===== config.mk =====
export PLATFORM = asap7
export DESIGN_NAME = txpyhdr_ser
export DESIGN_NICKNAME = d
export VERILOG_FILES = /design/src/rtl/txpy_pkg.sv /design/src/rtl/txpy_bytesr.sv /design/src/rtl/txpyhdr_ser.sv
export SDC_FILE = /design/constraint.sdc
export NUM_CORES = 1
export LEC_CHECK = 0
export BUFFER_PORTS_ARGS = -buffer_cell BUFx2_ASAP7_75t_R
export CORE_MARGIN = 1
export CORE_UTILIZATION = 45
export CORNER = BC
export CTS_CLUSTER_SIZE = 28
export DETAILED_ROUTE_END_ITERATION = 8
export PLACE_DENSITY = 0.69
export SYNTH_ARGS = -nofsm -noshare
export SYNTH_HDL_FRONTEND = slang
export SYNTH_HIERARCHICAL = 1
export SYNTH_MINIMUM_KEEP_SIZE = 0
export SYNTH_SLANG_ARGS = --single-unit

===== constraint.sdc =====
# times in ps, capacitances in fF
create_clock -name clk_6M -period 210 [get_ports clk_6M]
set_input_delay 0 -clock clk_6M [delete_from_list [all_inputs] [get_ports clk_6M]]
set_output_delay 0 -clock clk_6M [all_outputs]
set_load 2 [all_outputs]

===== src/rtl/txpy_pkg.sv =====
// txpy_pkg: shared types and constants for the transmit payload header serializer.
package txpy_pkg;
    typedef enum logic [1:0] {IDLE, HDR, DATA, DONE} txpy_state_t;
    localparam int HDR_SS_W  = 8;
    localparam int HDR_MS_W  = 16;
    localparam int MAXLEN_SS = 31;
    localparam int MAXLEN_MS = 1021;
endpackage


===== src/rtl/txpy_bytesr.sv =====
// txpy_bytesr: 8-bit payload byte register, LSB-first shift, zero substitute on underrun.
module txpy_bytesr (
    input  logic       clk_6M,
    input  logic       rst,
    input  logic       i_load,
    input  logic       i_shift,
    input  logic       i_valid,
    input  logic [7:0] i_byte,
    output logic       o_bit
);
    logic [7:0] r_dsr;
    always_ff @(posedge clk_6M or posedge rst) begin
        if (rst) r_dsr <= 8'h00;
        else if (i_load) r_dsr <= i_valid ? i_byte : 8'h00;
        else if (i_shift) r_dsr <= r_dsr >> 1;
    end
    assign o_bit = r_dsr[0];
endmodule


===== src/rtl/txpyhdr_ser.sv =====
// txpyhdr_ser: ACL payload header generator and LSB-first payload byte serializer.
// Define TXPY_LENCLIP_EN to clip the length to the slot-type maximum.
module txpyhdr_ser #(
    parameter int MAXLEN_MS = txpy_pkg::MAXLEN_MS,
    parameter int MAXLEN_SS = txpy_pkg::MAXLEN_SS
) (
    input  logic       clk_6M,
    input  logic       rst,
    input  logic       py_st_p,
    input  logic       py_datvalid_p,
    input  logic       daten,
    input  logic       BRss,
    input  logic       existpyheader,
    input  logic [1:0] tx_LLID,
    input  logic       tx_FLOW,
    input  logic [9:0] tx_pylenByte,
    input  logic [7:0] txbyte,
    input  logic       txbyte_valid,
    output logic       txbyte_rd,
    output logic       txpybitin,
    output logic       tx_busy,
    output logic       tx_done_p,
    output logic       tx_underrun
);
    import txpy_pkg::*;
    txpy_state_t r_state, w_state_nxt;
    logic [15:0] r_hsr;
    logic [3:0]  r_bcnt;
    logic [9:0]  r_rcnt;
    logic        r_brss, r_underrun;
    logic [9:0]  w_len;
    logic [15:0] w_hdr_word;
    logic        w_adv, w_hlast, w_blast, w_fetch, w_dbit;
`ifdef TXPY_LENCLIP_EN
    logic [9:0] w_cap;
    assign w_cap = BRss ? 10'(MAXLEN_SS) : 10'(MAXLEN_MS);
    assign w_len = (tx_pylenByte > w_cap) ? w_cap : tx_pylenByte;
`else
    assign w_len = tx_pylenByte;
`endif
    assign w_hdr_word = BRss ? {8'h00, w_len[4:0], tx_FLOW, tx_LLID}
                             : {3'b000, w_len, tx_FLOW, tx_LLID};
    assign tx_busy   = (r_state == HDR) || (r_state == DATA);
    assign w_adv     = py_datvalid_p & daten & tx_busy;
    assign w_hlast   = r_bcnt == (r_brss ? 4'(HDR_SS_W - 1) : 4'(HDR_MS_W - 1));
    assign w_blast   = r_bcnt[2:0] == 3'd7;
    assign txbyte_rd = w_fetch;
    assign tx_done_p = r_state == DONE;
    assign tx_underrun = r_underrun;
    assign txpybitin = (r_state == HDR) ? r_hsr[0] : (r_state == DATA) ? w_dbit : 1'b0;
    always_comb begin
        w_state_nxt = r_state;
        w_fetch = 1'b0;
        if (py_st_p) begin
            w_state_nxt = existpyheader ? HDR : (w_len == 10'd0) ? DONE : DATA;
            w_fetch = !existpyheader && (w_len != 10'd0);
        end else begin
            case (r_state)
                HDR: if (w_adv && w_hlast) begin
                    w_state_nxt = (r_rcnt != 10'd0) ? DATA : DONE;
                    w_fetch = r_rcnt != 10'd0;
                end
                DATA: if (w_adv && w_blast) begin
                    w_state_nxt = (r_rcnt != 10'd1) ? DATA : DONE;
                    w_fetch = r_rcnt != 10'd1;
                end
                DONE: w_state_nxt = IDLE;
                default: w_state_nxt = IDLE;
            endcase
        end
    end
    always_ff @(posedge clk_6M or posedge rst) begin
        if (rst) r_state <= IDLE;
        else r_state <= w_state_nxt;
    end
    // rcnt holds the bytes still to send; it drops as each byte's last bit leaves
    always_ff @(posedge clk_6M or posedge rst) begin
        if (rst) begin
            r_hsr      <= '0;
            r_bcnt     <= '0;
            r_rcnt     <= '0;
            r_brss     <= 1'b0;
            r_underrun <= 1'b0;
        end else if (py_st_p) begin
            r_hsr      <= w_hdr_word;
            r_bcnt     <= '0;
            r_rcnt     <= w_len;
            r_brss     <= BRss;
            r_underrun <= w_fetch & ~txbyte_valid;
        end else begin
            if (w_adv) r_bcnt <= (r_state == HDR && w_hlast) ? 4'd0 : r_bcnt + 4'd1;
            if (w_adv && r_state == HDR) r_hsr <= r_hsr >> 1;
            if (w_adv && r_state == DATA && w_blast) r_rcnt <= r_rcnt - 10'd1;
            if (w_fetch && !txbyte_valid) r_underrun <= 1'b1;
        end
    end
    txpy_bytesr u_bytesr (
        .clk_6M (clk_6M),
        .rst    (rst),
        .i_load (w_fetch),
        .i_shift(w_adv && r_state == DATA && !py_st_p),
        .i_valid(txbyte_valid),
        .i_byte (txbyte),
        .o_bit  (w_dbit)
    );
endmodule


== After elaboration in Yosys (flattened, before gate mapping) ==
Index checks and enable logic that the tools add are counted.
Word-level totals
  output and inout bits: 5
  input port bits: 29
  word-level logic and storage cells: 71
  register bits after elaboration: 42
Cells by class
  bitwise gates (word level): 4
  equality and inequality tests: 8
  add/sub/neg operators: 2
  reductions and logical operators: 22
  mux-type cells: 28
Operators with widths (count)
  16-bit 2-to-1 mux: 2
  8-bit 2-to-1 mux: 3
  10-bit 2-to-1 mux: 2
  10-bit nonzero test: 2
  4-bit 2-to-1 mux: 4
  13-bit 2-to-1 mux: 1
  10-bit zero test: 1
  1-bit 2-to-1 mux: 10
  10-bit by 1-bit != test with 1-bit output (second input constant): 1
  2-bit nonzero test: 5
  10-bit by 1-bit subtractor with 10-bit output (second input constant): 1
  1-bit logical AND: 9
  2-bit 2-to-1 mux: 4
  3-bit by 2-bit != test with 1-bit output (second input constant): 2
  4-bit by 1-bit adder with 4-bit output (second input constant): 1
  2-bit equality test (second input constant): 2
  4-bit equality test: 1
  2-bit one-hot mux with 2 select lines: 1
  1-bit bitwise AND: 3
  3-bit equality test (second input constant): 1
  1-bit zero test: 3
  2-bit by 1-bit equality test with 1-bit output (second input constant): 1
  1-bit one-hot mux with 2 select lines: 1
  2-bit AND reduction: 1
  other kinds (2): 2

== Logic depth before layout (Yosys ltp) ==
  word-level depth: 10
  mapped depth: 8
  depth with buffers taken out: 7

== Cells and area by module ==
The synthesis kept the hierarchy.
By module, submodules not included
  txpyhdr_ser: times used 1, seq. area each 11.751 um^2, cells each 199, area each 29.160 um^2
  txpy_bytesr: times used 1, seq. area each 3.033 um^2, cells each 39, area each 5.774 um^2

== Worst setup path before layout ==
Ideal clock, no wire load.
  path type: reg2reg
  start: register r_bcnt[0]
  end: register u_bytesr.r_dsr[0]
  setup time: 5.2 ps
  clock period less this slack: 220.8 ps
  cell stages (with the launch flop): 8
  arrival time: 215.6 ps
  path slack: -10.8 ps
  cells stage by stage: DFFASRHQNx1 > NOR3x1 > AND4x1 > AO221x1 > AND2x2 > INVx1 > OA211x2 > AO21x2
Between the ends
  longest elaborated chain between the ends: 6
  elaborated cells between the ends (all ways): 10
Ends and longest elaborated chain
  start, declared: RTL line txpyhdr_ser.sv:28  | logic [3:0] r_bcnt;
  start signal, assigned: RTL line txpyhdr_ser.sv:91  | if (w_adv) r_bcnt <= (r_state == HDR && w_hlast) ? 4'd0 : r_bcnt + 4'd1;
  4-bit equality test / 3-bit equality test (equally long branches): RTL line txpyhdr_ser.sv:45, txpyhdr_ser.sv:46
  1-bit logical AND (on tied branches): RTL line txpyhdr_ser.sv:59, txpyhdr_ser.sv:63
  1-bit 2-to-1 mux (on tied branches): RTL line txpyhdr_ser.sv:59, txpyhdr_ser.sv:63
  1-bit one-hot mux with 2 select lines (*): RTL line txpyhdr_ser.sv:58  | case (r_state)
  1-bit 2-to-1 mux (*): RTL line txpyhdr_ser.sv:54  | if (py_st_p) begin
  via txbyte_rd: RTL line txpyhdr_ser.sv:19  | output logic txbyte_rd,
  8-bit 2-to-1 mux / 2-bit nonzero test (equally long branches)
  end signal, assigned: RTL line txpy_bytesr.sv:14  | else if (i_load) r_dsr <= i_valid ? i_byte : 8'h00;
  end signal, assigned: RTL line txpy_bytesr.sv:15  | else if (i_shift) r_dsr <= r_dsr >> 1;
  end, declared: RTL line txpy_bytesr.sv:11  | logic [7:0] r_dsr;
Mark *: on every way through the listed nets, which the timed path passes. The rest lies on a longest branch.
A chain may end at the register's enable or synchronous reset.

== Worst setup path in the final report ==
  start: register r_bcnt[3]
  end: output port txbyte_rd
Between the ends
  longest elaborated chain between the ends: 5
Ends and longest elaborated chain
  4-bit equality test: RTL line txpyhdr_ser.sv:45  | assign w_hlast = r_bcnt == (r_brss ? 4'(HDR_SS_W - 1) : 4'(HDR_MS_W - 1));
  1-bit logical AND: RTL line txpyhdr_ser.sv:59  | HDR: if (w_adv && w_hlast) begin
  1-bit 2-to-1 mux: RTL line txpyhdr_ser.sv:59
  1-bit one-hot mux with 2 select lines: RTL line txpyhdr_ser.sv:58
  1-bit 2-to-1 mux: RTL line txpyhdr_ser.sv:54
  end, declared: RTL line txpyhdr_ser.sv:19
No other way between the ends.

==> results.toml <==
[clocking]
cts_tree = "built"
insertion_delay_ps = 39
cts_buffers = 5
htreeDepth = 2
clk_pin_slew_worst_paths_ps = 27
root_buffer = "BUFx2"
postCtsSetupBuffers = 0
clockBufferDepth = 2
clock_sinks = 39

[cells_and_area]
syn_to_final_growth_pct = 35.9
nFillCells = 406
ff_latch_area_um2 = 14.8
multi_input_area_um2 = 17.8
postLayoutCellArea_um2 = 47.5
drive_above_1_share = 0.449
final_util = 0.628
finalNetCount = 423
antenna_cells = 0
finalNonFillerCells = 458

[timing]
fin_skew_ps = 3.07
worst_hold_slack_ps = 1.07
fin_setup_tns_ps = 0
worst_pin_slew_ps = 75.6
max_clock_freq_ghz = 4.87
setup_viol = 0
finalCritPeriodShare = 0.977
setup_ws_ps = 4.81
drv_slew = 0
hold_viol_final = 0
period_minus_slack_ps = 205
max_slew_margin = 0.764
rsz0062_at_grt = "false"

[detailed_routing]
drt-wirelength-per-cell_um = 1.71
drtIter0Drc = 48
antenna_left = 0
drcViolationCount = 0
routed_wl_um = 781
m4WireLength_um = 79
vias = 2918
dr_wl_m3_um = 399
first_pass_iters = 3
routed_via_density = 6.37
drt-m2-wl_um = 281

[global_routing]
overflow = 0
grt_max_degree = 32
grt_pass1_wl_um = 1310
grt_pass1_vias = 2875
track_usage = 0.0891

[synthesis]
synth_commonest_cells = "39 x DFFASRHQNx1, 29 x NAND2x1, 18 x INVx1"
synth.area.top_cells = "DFFASRHQNx1 42%, NAND2x1 7.3%, AO32x1 4.0%, OAI21x1 3.3%, AND2x2 3.3%"
ys.flop_type = "DFFASRHQNx1"
synth_top_area_cell = "DFFASRHQNx1"
synth_cells = 238
ys_types = 39
yosys_warnings = 33
synth_top_area_frac = 0.423
yosysSeqAreaShare = 0.423
avgSynthCellArea_um2 = 0.147
async_flop_share = 1.00
syn_area_um2 = 34.9
synth-seq-cells = 39
synth_most_common_cell = "DFFASRHQNx1"

[placement]
numPortBuffers = 33
placed_area_um2 = 41.4
gp_congestion = 0.544
place_ws_ps = 11.0
dp_cells = 378
dp_hpwl_um = 538

[floorplanning]
core_um2 = 75.6
die-area_um2 = 117
rows = 32
die_h_um = 10.8
start_util = 0.462
ios = 34
die_x_um = 10.8

[power]
power.share.clock = 0.262
combPwrFrac = 0.335
peakVddDrop_mv = 3.55
power_uw = 678
p_per_area_nw_per_um2 = 14300
intPower_uw = 445
p_seq_frac = 0.403
leakage_nw = 23.1
p_sw_frac = 0.343
power_switching_uw = 233

[critical_path]
worstPathArrival_ps = 205
cp_max_fo = 3
cp_top_family = "flip-flops"
worstPathCellList = "XOR2x2 > AND5x1 > AO221x1 > AND2x4 > BUFx2"
slowest_delay_ps = 48
cp-end-kind = "primary output"
rrSetupSlack_ps = 6
worstSetupPathType = "reg2out"
worstPathRequired_ps = 210
crit_slowest_cell = "DFFASRHQNx1"
crit_buf_inv = 1
cp-start-kind = "flop"

[run]
maxCapViolations = 0

[worst_hold_path]
min_path_type = "in2reg"

[status]
status = "complete, no violations"
-- worst reg2reg max path, delay by kind of cell, from the launching register on --
family | cells | stage delay [ps]
buffers and inverters | 3 | 50
and+or+nand+nor | 2 | 68
DFF | 1 | 56
AOI/OAI and AO/OA | 1 | 19
-- placed cells by master (no fill, tap or decap), types with 5 or more instances in the layout --
cell type / instances
BUFx3: 22
OR4x1: 7
AOI211x1: 5
BUFx2: 111
XNOR2x2: 5
OAI21x1: 10
NOR2x1: 5
AND2x2: 12
AND4x1: 7
AND4x2: 5
NAND3x1: 5
AO32x1: 12
DFFASRHQNx1: 39
NAND2x1: 29
AO21x1: 13
TIEHIx1: 39
INVx1: 17
OR3x1: 8
AND3x1: 9
-- worst paths after layout --
check | from | end | cells after the start
min in group asynchronous | rst | u_bytesr/r_dsr[2]$_DFFE_PP0P_ | 6
setup reg to reg | r_state[1]$_DFFE_PP0P_ | r_hsr[10]$_DFFE_PP0P_ | 6
hold / removal | tx_pylenByte[8] | r_rcnt[8]$_DFFE_PP0P_ | 5
setup / recovery | r_bcnt[3]$_DFFE_PP0P_ | txbyte_rd | 5
max in group asynchronous | rst | r_hsr[1]$_DFFE_PP0P_ | 6
hold reg to reg | r_hsr[4]$_DFFE_PP0P_ | r_hsr[4]$_DFFE_PP0P_ | 2
-- kinds of logic (layout without fill, tap and decap cells) --
family                 count (synthesis)  in the layout  share of synthesized area
flip-flops                            39             39                      0.423
AO/OA/AOI/OAI                         57             57                      0.199
buffers and inverters                 36            155                     0.0676
AND/OR/NAND/NOR                       97             97                      0.276
XOR/XNOR                               7              7                     0.0321
other                                  2             39                    0.00250
-- layout make-up --
type / instances / area share
inverter: 20 / 0.0193
tap: 64 / 0.0393
multi-input combinational: 161 / 0.374
sequential: 39 / 0.311
clock buffer: 7 / 0.0163
tie: 39 / 0.0359
timing repair buffer: 128 / 0.203
-- power groups by stage --
| stage | sequential (mW) | combinational, mW | clock (mW) |
|---|---|---|---|
| 2_1_floorplan | 0.276 | 0.152 | 0 |
| 3_3_place_gp | 0.279 | 0.192 | 0 |
| 3_5_place_dp | 0.279 | 0.193 | 0 |
| 4_1_cts | 0.273 | 0.226 | 0.179 |
| 5_1_grt | 0.275 | 0.238 | 0.186 |
| 6_report | 0.273 | 0.227 | 0.178 |
-- sequential cells by signal, indices dropped and copies added, names as in the netlist --
name            flops
tx_underrun         1
r_hsr              13
u_bytesr/r_dsr      8
r_brss              1
r_bcnt              4
r_rcnt             10
r_state             2
-- layer usage --
| layer | global-route usage | vias up | part of all wire |
|---|---|---|---|
| M1 | - | 1130 | - |
| M2 | 0.197 | 1597 | 0.36 |
| M3 | 0.191 | 172 | 0.51 |
| M4 | 0.0228 | 19 | 0.10 |
| M5 | 0.0200 | 0 | 0.026 |
| M6 | 0 | 0 | 0 |
| M7 | 0 | - | 0 |
-- what timing repair did --
action / in CTS / in global routing
gates resized for setup: 0 / 0
hold buffers: 73 / 0
endpoints found under the hold margin: 75 / 0
Power figures use the tool's default switching activity.
